### src/rtl/skinny_sbox8_cms1_subcells_ctrl.sv
// ---------------------------------------------------------------------------
// skinny_sbox8_cms1_subcells_ctrl
//
// Byte-serial SubCells sequencer for the 2-share (CMS1) Skinny-128-384+
// datapath. A shared 128-bit state is latched, then each of its 16 cells is
// presented (one share per bus) to an external non-pipelined 8-bit CMS1
// S-box core for HOLD cycles. The core's shared outputs are written back
// into the same cell. Cell 0 (bits [127:120]) is processed first.
//
// Ports
//   clk, rst              clock (rising edge), asynchronous active-high reset
//   in_valid / in_ready   input handshake; in_ready is high only in IDLE
//   s0_i, s1_i            input state, share 0 / share 1
//   rnd_i / rnd_req       fresh 32-bit mask, requested in every RUN cycle
//   sb_si0, sb_si1        registered share bytes driven to the S-box core
//   sb_r                  mask to the S-box core (rnd_i in RUN, else 0)
//   sb_bo0, sb_bo1        shared S-box core outputs
//   out_valid / out_ready output handshake; out_valid is high in DONE
//   s0_o, s1_o            result shares (direct view of the share registers)
//   busy                  high while RUN
// ---------------------------------------------------------------------------
module skinny_sbox8_cms1_subcells_ctrl #(
    parameter int HOLD = 5,     // cycles per byte: 4 AND-register layers + 1 settle
    parameter int CNTW = 3      // hold counter width, 2**CNTW > HOLD-1
) (
    input  logic         clk,
    input  logic         rst,
    input  logic         in_valid,
    output logic         in_ready,
    input  logic [127:0] s0_i,
    input  logic [127:0] s1_i,
    input  logic [31:0]  rnd_i,
    output logic         rnd_req,
    output logic [7:0]   sb_si0,
    output logic [7:0]   sb_si1,
    output logic [31:0]  sb_r,
    input  logic [7:0]   sb_bo0,
    input  logic [7:0]   sb_bo1,
    output logic         out_valid,
    input  logic         out_ready,
    output logic [127:0] s0_o,
    output logic [127:0] s1_o,
    output logic         busy
);

    typedef enum logic [1:0] {
        ST_IDLE = 2'd0,
        ST_RUN  = 2'd1,
        ST_DONE = 2'd2
    } state_t;

    localparam logic [CNTW-1:0] CNT_LAST = CNTW'(HOLD - 1);

    state_t         state_q;
    logic [127:0]   s0_q;
    logic [127:0]   s1_q;
    logic [3:0]     idx_q;
    logic [CNTW-1:0] cnt_q;
    logic [7:0]     si0_q;
    logic [7:0]     si1_q;
    logic           in_ready_q;
    logic           out_valid_q;
    logic           busy_q;

    // Cell i lives at bit offset 8*(15-i); 15-i is simply ~i for a 4-bit index.
    logic [3:0] idx_nx;
    logic [6:0] cur_ofs;
    logic [6:0] nxt_ofs;

    assign idx_nx  = idx_q + 4'd1;
    assign cur_ofs = {~idx_q, 3'b000};
    assign nxt_ofs = {~idx_nx, 3'b000};

    always_ff @(posedge clk or posedge rst) begin
        if (rst) begin
            state_q     <= ST_IDLE;
            s0_q        <= '0;
            s1_q        <= '0;
            idx_q       <= '0;
            cnt_q       <= '0;
            si0_q       <= '0;
            si1_q       <= '0;
            in_ready_q  <= 1'b1;
            out_valid_q <= 1'b0;
            busy_q      <= 1'b0;
        end else begin
            unique case (state_q)
                ST_IDLE: begin
                    if (in_valid) begin
                        s0_q       <= s0_i;
                        s1_q       <= s1_i;
                        idx_q      <= '0;
                        cnt_q      <= '0;
                        // Present cell 0 already in the first RUN cycle.
                        si0_q      <= s0_i[127:120];
                        si1_q      <= s1_i[127:120];
                        in_ready_q <= 1'b0;
                        busy_q     <= 1'b1;
                        state_q    <= ST_RUN;
                    end
                end

                ST_RUN: begin
                    if (cnt_q == CNT_LAST) begin
                        // Shares stay on separate write paths and separate muxes.
                        s0_q[cur_ofs +: 8] <= sb_bo0;
                        s1_q[cur_ofs +: 8] <= sb_bo1;
                        cnt_q <= '0;
                        idx_q <= idx_nx;
                        if (idx_q == 4'd15) begin
                            // Byte buses keep their last value through DONE.
                            busy_q      <= 1'b0;
                            out_valid_q <= 1'b1;
                            state_q     <= ST_DONE;
                        end else begin
                            // Cell idx+1 has not been overwritten yet.
                            si0_q <= s0_q[nxt_ofs +: 8];
                            si1_q <= s1_q[nxt_ofs +: 8];
                        end
                    end else begin
                        cnt_q <= cnt_q + 1'b1;
                    end
                end

                ST_DONE: begin
                    if (out_ready) begin
                        // Return to IDLE with the S-box seeing constant zero shares.
                        si0_q       <= '0;
                        si1_q       <= '0;
                        out_valid_q <= 1'b0;
                        in_ready_q  <= 1'b1;
                        state_q     <= ST_IDLE;
                    end
                end

                default: begin
                    state_q     <= ST_IDLE;
                    in_ready_q  <= 1'b1;
                    out_valid_q <= 1'b0;
                    busy_q      <= 1'b0;
                end
            endcase
        end
    end

    assign in_ready  = in_ready_q;
    assign out_valid = out_valid_q;
    assign busy      = busy_q;
    assign rnd_req   = busy_q;
    assign sb_si0    = si0_q;
    assign sb_si1    = si1_q;
    // The mask is forwarded combinationally so the core gets it in the same cycle.
    assign sb_r      = busy_q ? rnd_i : 32'd0;
    assign s0_o      = s0_q;
    assign s1_o      = s1_q;

endmodule

### config.mk
export PLATFORM = ihp-sg13g2
export DESIGN_NAME = skinny_sbox8_cms1_subcells_ctrl
export DESIGN_NICKNAME = d
export VERILOG_FILES = /design/src/rtl/skinny_sbox8_cms1_subcells_ctrl.sv
export SDC_FILE = /design/constraint.sdc
export NUM_CORES = 1
export LEC_CHECK = 0
export BUFFER_PORTS_ARGS = -buffer_cell sg13g2_buf_2
export CAP_MARGIN = 20
export CORE_UTILIZATION = 44
export CTS_CLUSTER_SIZE = 6
export DETAILED_ROUTE_END_ITERATION = 16
export PLACE_DENSITY = 0.75
export REMOVE_ABC_BUFFERS = 1
export SYNTH_ARGS = -nofsm -noshare
export SYNTH_HDL_FRONTEND = slang
export SYNTH_SLANG_ARGS = --single-unit
### constraint.sdc
create_clock -name clk -period 8.5 [get_ports clk]
set_clock_uncertainty 0.2 [all_clocks]
set_input_delay 1.7 -clock clk [delete_from_list [all_inputs] [get_ports clk]]
set_output_delay 1.7 -clock clk [all_outputs]
set_load 0.005 [all_outputs]
==> results of run 1 <==
logic make-up (layout without fill, tap and decap cells):
group | after synthesis | in the layout | synth area share
multiplexers | 312 | 312 | 0.230
AND/OR/NAND/NOR | 392 | 392 | 0.105
buffers and inverters | 219 | 950 | 0.0807
XOR/XNOR | 4 | 4 | 0.00193
AO/OA/AOI/OAI | 366 | 366 | 0.120
flip-flops | 284 | 284 | 0.462
worst max path at each step:
stage          startpoint               end  slack [ns]  cells after the start
2_1_floorplan         rst  busy$_DFFE_PP0P_        1.60                      1
3_5_place_dp    rnd_i[18]          sb_r[18]        4.68                      3
4_1_cts         rnd_i[18]          sb_r[18]        4.68                      3
3_3_place_gp    rnd_i[18]          sb_r[18]        4.69                      3
5_1_grt         rnd_i[18]          sb_r[18]        4.67                      3
6_report        rnd_i[18]          sb_r[18]        4.68                      3
state kept, by name (all words and copies together) (netlist names):
signal / count
s0_o: 128
s1_o: 128
sb_si0: 8
sb_si1: 8
idx_q: 4
cnt_q: 3
state_q: 2
busy: 1
in_ready: 1
out_valid: 1
cell usage in the layout, fill, tap and decap left out, types with 29 or more instances in the layout:
master    Yosys  routed
o21ai_1     221     221
buf_1        51     231
and2_1       65      65
mux2_1      248     248
nor2b_1      29      29
a21oi_1      29      29
dfrbpq_1    284     284
buf_2        48     615
inv_1        44      44
a22oi_1      82      82
buf_16        2      48
nand2_1     216     216
nor2_1       33      33
mux4_1       64      64
layout make-up:
| type | count | area share |
|---|---|---|
| clock buffers | 57 | 0.0635 |
| clock inverters | 1 | 0.000289 |
| inverters | 46 | 0.00675 |
| multi-input cells | 1074 | 0.367 |
| flip-flops and latches | 284 | 0.370 |
| repair buffers | 846 | 0.193 |
metrics by stage:
step | util | total power (uW)
final | 0.560 | 5390
after detailed placement | 0.525 | 4040
after global routing | 0.560 | 5550
after floorplan | - | 3470
after CTS | 0.560 | 5370
after global placement | 0.525 | 4010
per-layer routing:
layer,routed length (um),share of wire,global-route usage,up-vias
Metal3,48800,0.48,0.248,668
Metal1,-,-,-,7350
Metal5,183,0.0018,0,-
Metal4,4820,0.047,0.00567,16
Metal2,48000,0.47,0.333,7749
where the power goes:
part / total (uW) / switching (uW) / internal (uW)
clock network: 1340 / 441 / 893
logic: 1530 / 709 / 821
registers: 2520 / 223 / 2300
synth_stat cells, types with 8 or more instances:
library cell,number
a21o_1,21
a21oi_1,29
a221oi_1,13
a22oi_1,82
and2_1,65
buf_1,51
buf_2,48
buf_4,46
buf_8,26
dfrbpq_1,284
inv_1,44
mux2_1,248
mux4_1,64
nand2_1,216
nand3_1,12
nand4_1,9
nor2_1,33
nor2b_1,29
nor3_1,8
o21ai_1,221
worst max-delay path, cell delays in order:
cell and delay [ns]:
buf_2 0.05, and2_1 0.09, buf_2 0.08
==> flow_summary.toml, run 1 <==
[run_status]
outcome = "complete, no violations"

[sta]
hold_slack_ns = 0.104
fmax_mhz = 262
post_layout_worst_setup_margin_ns = 4.68
fin_crit_sh = 0.449
worst_slew_pin_slew_ns = 0.813
unrepaired_setup_endpoints_after_global_routing = "false"
finalCriticalPeriod_ns = 3.82
drv_slew = 0
max_slew_margin = 0.676
pins_over_their_fanout_limit = 0
timing.setup.tns_ns = 0
final-hold-violation-count = 0
final_setup_violation_count = 0

[min_path]
hold_path_startpoint = "sb_si0[6]$_DFFE_PP0P_"
timing.hold.worst.class = "reg -> reg"
min_path_cells = 2
hold_end = "sb_si0[6]$_DFFE_PP0P_"

[place]
port-buffer-count = 615
routabilityCongestion = 0.638
post-place-ws_ns = 4.68
post_dp_cell_area_sq_um = 35200
dp.cells = 2250
place_hpwl_um = 83600

[clocking]
tritoncts = "done"
cts.path.max_buffers = 3
clkSlewWorstSetupHoldPaths_ns = 0.03
h-tree-depth = 3
post_cts_hold_buffer_count = 0
post_cts_setup_buffer_count = 0
clk_root_buffer_cell = "buf_8"
post_cts_resized = 0
number_of_cts_inserted_buffers = 57
clk-insertion-delay-late_ns = 0.32
cts.sinks = 284

[yosys]
ys.flop_type = "dfrbpq_1"
synthesis.yosys.warnings = 1
synth_area_leader_cell = "dfrbpq_1"
ys_ff_latch = 284
post_synth_inst_count = 1577
ys_top_cells_by_area = "dfrbpq_1 (46%), mux2_1 (15%), mux4_1 (8.1%)"
post_synth.cell_area_avg_sq_um = 19.1
ys_seq_area_frac = 0.462
yosys.area.top_type_share = 0.462
synth.cell_area_sq_um = 30100
synth.distinct_cells = 32

[worst_setup_path]
r2r.worst_path.cells = 8
worst_ep_required_time_ns = 6.60
ff2ff_setup_slack_ns = 5.71
regToRegEndpoint = "s1_o[5]$_DFFE_PP0P_"
setup.worst_path.start_class = "primary input"
worst_setup_path_type = "in -> out"
reg2reg_from = "idx_q[1]$_DFFE_PP0P_"
endpoint_arrival_time_on_the_critical_path_ns = 1.92
worst_setup_path_end_kind = "output pin"
cp_max_fo = 1

[layout]
n_antenna_cell = 0
drive_gt1_frac = 0.297
multi_input_area_sq_um = 13800
fillers = 3538
post_layout_nonfiller_instances = 2308
nets = 2617
area_used_by_sequential_logic_in_the_layout_sq_um = 13900
final_area_sq_um = 37600
area_delta_synth_final_pct = 24.8

[drt]
finalWirelength_um = 102000
drc_errors = 0
vias = 15800
antenna_violating_nets_post_route = 0
detailedRoute.firstIterationViolations = 1134
routed_wire_length_per_instance_um = 44.1
via_per_inst = 6.84
number_of_iterations_in_the_first_detailed_routing_pass = 5

[global_routing]
first_global_vias = 16000
grt_remaining_overflow = 0
grt_start_max_net_pins = 9
gr-usage-all-layers = 0.145
grt_antenna_before_repair = 0
grt_first_pass_wirelength_um = 142000

[power]
pwr_density_cell_nw_per_um2 = 143
static-leakage-power_uw = 2.13
peakVddDrop_mv = 1.84

[floorplanning]
io_pins = 616
design.core.area_sq_um = 67100
placement_rows = 68
starting_density_of_the_core = 0.449
die_area_sq_um = 88000
die_height_um = 297
n_tap_cell = 0
die_x_um = 297

[job]
number_of_maximum_capacitance_violations = 0
(Power assumes the default switching activity.)
==> run 2, diff against run 1 <==
==> constraint.sdc (replaced) <==
create_clock -name clk -period 3.6 [get_ports clk]
set_clock_uncertainty 0.2 [all_clocks]
set_input_delay 0.72 -clock clk [delete_from_list [all_inputs] [get_ports clk]]
set_output_delay 0.72 -clock clk [all_outputs]
set_load 0.005 [all_outputs]
==> run 2 against run 1 <==
Effect of this change:
- non-clock buffer count is 5 higher
- utilization is 0.057 points higher
- final cell count is 0.22% higher
- worst setup slack worse by 3.7 ns
- total power is 140% higher
- count of clock-buffer cells in the layout stayed put
- critical endpoint is now sb_si1[4]$_DFFE_PP0P_
==> flow_summary.toml, run 2 (synthesized netlist as in run 1, its figures left out) <==
[worst_setup_path]
regToRegEndpoint = "sb_si1[4]$_DFFE_PP0P_"
cp_max_fo = 8
reg2reg_from = "idx_q[0]$_DFFE_PP0P_"
worst_setup_path_type = "reg -> reg"
endpoint_arrival_time_on_the_critical_path_ns = 2.56
ff2ff_setup_slack_ns = 1.01
r2r.worst_path.cells = 7
setup.worst_path.start_class = "register"
crit_start = "idx_q[0]$_DFFE_PP0P_"
worst_ep_required_time_ns = 3.57
worst_setup_path_end_kind = "register"
endpoint = "sb_si1[4]$_DFFE_PP0P_"

[layout]
final_common_cell = "buf_2"
utilization = 0.561
mostFrequentLayoutCells = "buf_2 (616), dfrbpq_1 (284), mux2_1 (248)"
n_antenna_cell = 0
drive_gt1_frac = 0.297
nets = 2622
area_delta_synth_final_pct = 24.9
final_area_sq_um = 37600

[global_routing]
first_global_vias = 15900
grt_remaining_overflow = 0
gr-usage-all-layers = 0.145
grt_antenna_before_repair = 0
grt_first_pass_wirelength_um = 142000
grt_start_max_net_pins = 9

[clocking]
post_cts_setup_buffer_count = 0
clk_root_buffer_cell = "buf_8"
clk-insertion-delay-late_ns = 0.32
tritoncts = "done"
post_cts_hold_buffer_count = 0
post_cts_resized = 0
clkSlewWorstSetupHoldPaths_ns = 0.02
number_of_cts_inserted_buffers = 57
h-tree-depth = 3
cts.sinks = 284
cts.path.max_buffers = 3

[power]
peakVddDrop_mv = 6.04
power.share.switching = 0.257
pwr-share-seq = 0.468
power.net_switching_uw = 3270
power.share.clock = 0.249
pwr_density_cell_nw_per_um2 = 339
p_int_uw = 9480
total_power_uw = 12800
combPwrFrac = 0.283
static-leakage-power_uw = 2.13

[place]
post_dp_cell_area_sq_um = 35200
port-buffer-count = 615
place_hpwl_um = 84100
routabilityCongestion = 0.636

[sta]
fmax_mhz = 386
hold_slack_ns = 0.110
final_setup_violation_count = 0
fin_crit_sh = 0.719
drv_slew = 0
worst_slew_pin_slew_ns = 0.621
final-hold-violation-count = 0
finalCriticalPeriod_ns = 2.59
max_slew_margin = 0.752
unrepaired_setup_endpoints_after_global_routing = "false"
pins_over_their_fanout_limit = 0

[run_status]
outcome = "complete, no violations"

[drt]
routed_wire_length_per_instance_um = 44.0
via_per_inst = 6.85
route.metal3.wl_um = 48500
vias = 15800
metal2Wirelength_um = 46800
detailedRoute.firstIterationViolations = 1158
drc_errors = 0
finalWirelength_um = 102000
number_of_iterations_in_the_first_detailed_routing_pass = 6
antenna_violating_nets_post_route = 0
wl_metal4_um = 6500

[floorplanning]
starting_density_of_the_core = 0.449
die_height_um = 297
io_pins = 616
n_tap_cell = 0
design.core.area_sq_um = 67100
die_area_sq_um = 88000
die_x_um = 297
placement_rows = 68

[min_path]
timing.hold.worst.class = "reg -> reg"
min_path_cells = 2

[job]
number_of_maximum_capacitance_violations = 0
==> run 2: area by class of cell <==
class | instances | area (sq um)
clock buffers | 57 | 2390
clock inverters | 1 | 10.9
fillers | 3547 | 29500
inverters | 46 | 254
multi-input cells | 1074 | 13800
flip-flops and latches | 284 | 13900
repair buffers | 851 | 7290
==> run 2: power by group through the flow <==
stage | logic, uW | clock network [uW] | registers (uW)
final | 3610 | 3170 | 5970
after global routing | 3830 | 3280 | 6030
after CTS | 3580 | 3150 | 5940
after detailed placement | 3570 | 0 | 5960
after global placement | 3500 | 0 | 5950
after floorplan | 2140 | 0 | 6040
==> run 2: how the worst min path moves through the flow <==
stage,startpoint,end,slack [ns]
floorplan,sb_si1[7]$_DFFE_PP0P_,sb_si1[7]$_DFFE_PP0P_,0.08
global placement,sb_si0[7]$_DFFE_PP0P_,sb_si0[7]$_DFFE_PP0P_,0.09
detailed placement,sb_si1[6]$_DFFE_PP0P_,sb_si1[6]$_DFFE_PP0P_,0.10
CTS,sb_si1[6]$_DFFE_PP0P_,sb_si1[6]$_DFFE_PP0P_,0.11
global route,busy$_DFFE_PP0P_,busy$_DFFE_PP0P_,0.12
finish,sb_si1[6]$_DFFE_PP0P_,sb_si1[6]$_DFFE_PP0P_,0.11
==> run 2: metal layers <==
layer   part of all wire  vias up  track usage
Metal3              0.48      779        0.245
Metal5           0.00030        -            0
Metal2              0.46     7689        0.333
Metal1                 -     7359            -
Metal4             0.064        9       0.0129
==> run 2: through the flow <==
stage | setup TNS [ns] | instances | setup slack, ns
floorplan | -1110.97 | 1404 | -2.54
CTS | 0 | 2313 | 1.05
finish | 0 | 2313 | 1.01
global route | 0 | 2313 | 0.908
detailed placement | 0 | 2255 | 1.07
global placement | 0 | 2255 | 1.12
==> run 2: worst max-delay path, cell delays in order, from the launching register on <==
cell	delay (ns)
dfrbpq_1	0.18
buf_1	0.27
buf_1	0.37
buf_1	0.33
buf_1	0.38
mux4_1	0.33
a22oi_1	0.24
a221oi_1	0.15
==> run 3, diff against run 2 <==
--- a/config.mk
+++ b/config.mk
@@ -10,7 +10,7 @@
 export CORE_UTILIZATION = 44
 export CTS_CLUSTER_SIZE = 6
 export DETAILED_ROUTE_END_ITERATION = 16
-export PLACE_DENSITY = 0.75
+export PLACE_DENSITY = 0.78
 export REMOVE_ABC_BUFFERS = 1
 export SYNTH_ARGS = -nofsm -noshare
 export SYNTH_HDL_FRONTEND = slang
==> constraint.sdc (replaced) <==
create_clock -name clk -period 2.3 [get_ports clk]
set_clock_uncertainty 0.2 [all_clocks]
set_input_delay 0.46 -clock clk [delete_from_list [all_inputs] [get_ports clk]]
set_output_delay 0.46 -clock clk [all_outputs]
set_load 0.005 [all_outputs]
==> run 3 against run 2 <==
Effect of this change:
- cell area grew 1.5%
- total power grew 58%
- worst setup slack lost 0.94 ns
- sequential cell count stayed put
- clock power increased by 56%
- die area unchanged
- routed wire length grew 2.3%
- global-route usage is 0.30 points higher
- critical path type unchanged
- largest cell class unchanged
- highest routed layer unchanged
==> flow_summary.toml, run 3 (synthesized netlist as in run 1, its figures left out) <==
[drt]
route.metal3.wl_um = 48600
routed_wire_length_per_instance_um = 44.4
highest-signal-layer = "Metal5"
vias = 16200
number_of_iterations_in_the_first_detailed_routing_pass = 5
drc_errors = 0
detailedRoute.firstIterationViolations = 1563
antenna_violating_nets_post_route = 0
metal2Wirelength_um = 48500
wl_metal4_um = 6750
finalWirelength_um = 104000
via_per_inst = 6.92

[sta]
worst_slew_pin_slew_ns = 0.589
final-hold-violation-count = 0
fmax_mhz = 448
unrepaired_setup_endpoints_after_global_routing = "false"
fin_crit_sh = 0.971
drv_slew = 0
max_slew_margin = 0.765
timing.setup.tns_ns = 0
post_layout_worst_setup_margin_ns = 0.0672
final_setup_violation_count = 0
finalCriticalPeriod_ns = 2.23
pins_over_their_fanout_limit = 0

[worst_setup_path]
endpoint_arrival_time_on_the_critical_path_ns = 2.24
worst_ep_required_time_ns = 2.30
ff2ff_setup_slack_ns = 0.07
worst_setup_path_type = "reg -> reg"
worst_setup_path_end_kind = "register"
cp_max_fo = 8
setup.worst_path.start_class = "register"

[clocking]
tritoncts = "done"
clk_root_buffer_cell = "buf_8"
clk-insertion-delay-late_ns = 0.33
cts.sinks = 284
post_cts_hold_buffer_count = 0
clkSlewWorstSetupHoldPaths_ns = 0.03
h-tree-depth = 3
post_cts_resized = 0
post_cts_setup_buffer_count = 0
cts.path.max_buffers = 3
number_of_cts_inserted_buffers = 57

[global_routing]
grt_first_pass_wirelength_um = 144000
grt_antenna_before_repair = 0
grt_start_max_net_pins = 9
first_global_vias = 16100
grt_remaining_overflow = 0
gr-usage-all-layers = 0.148

[layout]
n_antenna_cell = 0
drive_gt1_frac = 0.317
final_area_sq_um = 38200
fillers = 3479
mostFrequentLayoutCells = "buf_2 (651), dfrbpq_1 (284), mux2_1 (248)"
area_delta_synth_final_pct = 26.8
utilization = 0.569
final_common_cell = "buf_2"
post_layout_nonfiller_instances = 2344
nets = 2653

[place]
post_dp_cell_area_sq_um = 35800
post-place-ws_ns = 0.140
port-buffer-count = 615
dp.cells = 2286
routabilityCongestion = 0.644
place_hpwl_um = 86400

[power]
static-leakage-power_uw = 2.11
pwr-share-seq = 0.464
p_int_uw = 14900
peakVddDrop_mv = 14.5
pwr_density_cell_nw_per_um2 = 527
power.net_switching_uw = 5190
combPwrFrac = 0.290
power.share.switching = 0.258
power.share.clock = 0.247

[run_status]
outcome = "complete, no violations"

[floorplanning]
starting_density_of_the_core = 0.449
die_x_um = 297
io_pins = 616
design.core.area_sq_um = 67100
placement_rows = 68
n_tap_cell = 0
die_height_um = 297
die_area_sq_um = 88000

[job]
number_of_maximum_capacitance_violations = 0

[min_path]
timing.hold.worst.class = "reg -> reg"
==> run 3: final cells by class <==
class	count	area, sq um	share of cell area
Sequential cell	284	13900	0.364
Multi-Input combinational cell	1074	13800	0.361
Timing Repair Buffer	882	7840	0.205
Clock buffer	57	2390	0.0626
Inverter	46	254	0.00665
Clock inverter	1	10.9	0.000285
==> run 3: critical path, cell delays in order, from the launching register on <==
cell,delay (ns)
dfrbpq_1,0.23
buf_2,0.15
nand2b_1,0.21
buf_1,0.21
nor4_1,0.51
buf_1,0.29
a22oi_1,0.12
inv_1,0.07
mux2_1,0.11
==> run 3: worst paths after layout <==
kind / to / start / cells past startpoint
min in group asynchronous: s1_o[63]$_DFFE_PP0P_ / rst / 2
max in group asynchronous: s0_o[62]$_DFFE_PP0P_ / rst / 5
worst max-delay path: s0_o[38]$_DFFE_PP0P_ / state_q[0]$_DFFE_PP0P_ / 8
worst min-delay path: sb_si0[7]$_DFFE_PP0P_ / sb_si0[7]$_DFFE_PP0P_ / 2
worst max register to register: s0_o[38]$_DFFE_PP0P_ / state_q[0]$_DFFE_PP0P_ / 8
worst min register to register: sb_si0[7]$_DFFE_PP0P_ / sb_si0[7]$_DFFE_PP0P_ / 2
==> run 3: power by group through the flow <==
stage          clock (uW)  combinational [uW]  sequential [uW]
2_1_floorplan           0                3350             9450
3_3_place_gp            0                5640             9290
3_5_place_dp            0                5730             9330
4_1_cts              4930                5760             9300
5_1_grt              5140                6130             9430
6_report             4960                5830             9330
==> run 3: metrics by stage <==
step / total power, uW / hold WS [ns]
2_1_floorplan: 12800 / 0.0823
3_3_place_gp: 14900 / 0.0866
3_5_place_dp: 15100 / 0.0938
4_1_cts: 20000 / 0.102
5_1_grt: 20700 / 0.123
6_report: 20100 / 0.107
==> run 3: per-layer routing <==
metal	up-vias	track usage
Metal5	-	0.00167
Metal4	24	0.0118
Metal3	844	0.246
Metal2	7942	0.345
Metal1	7422	-
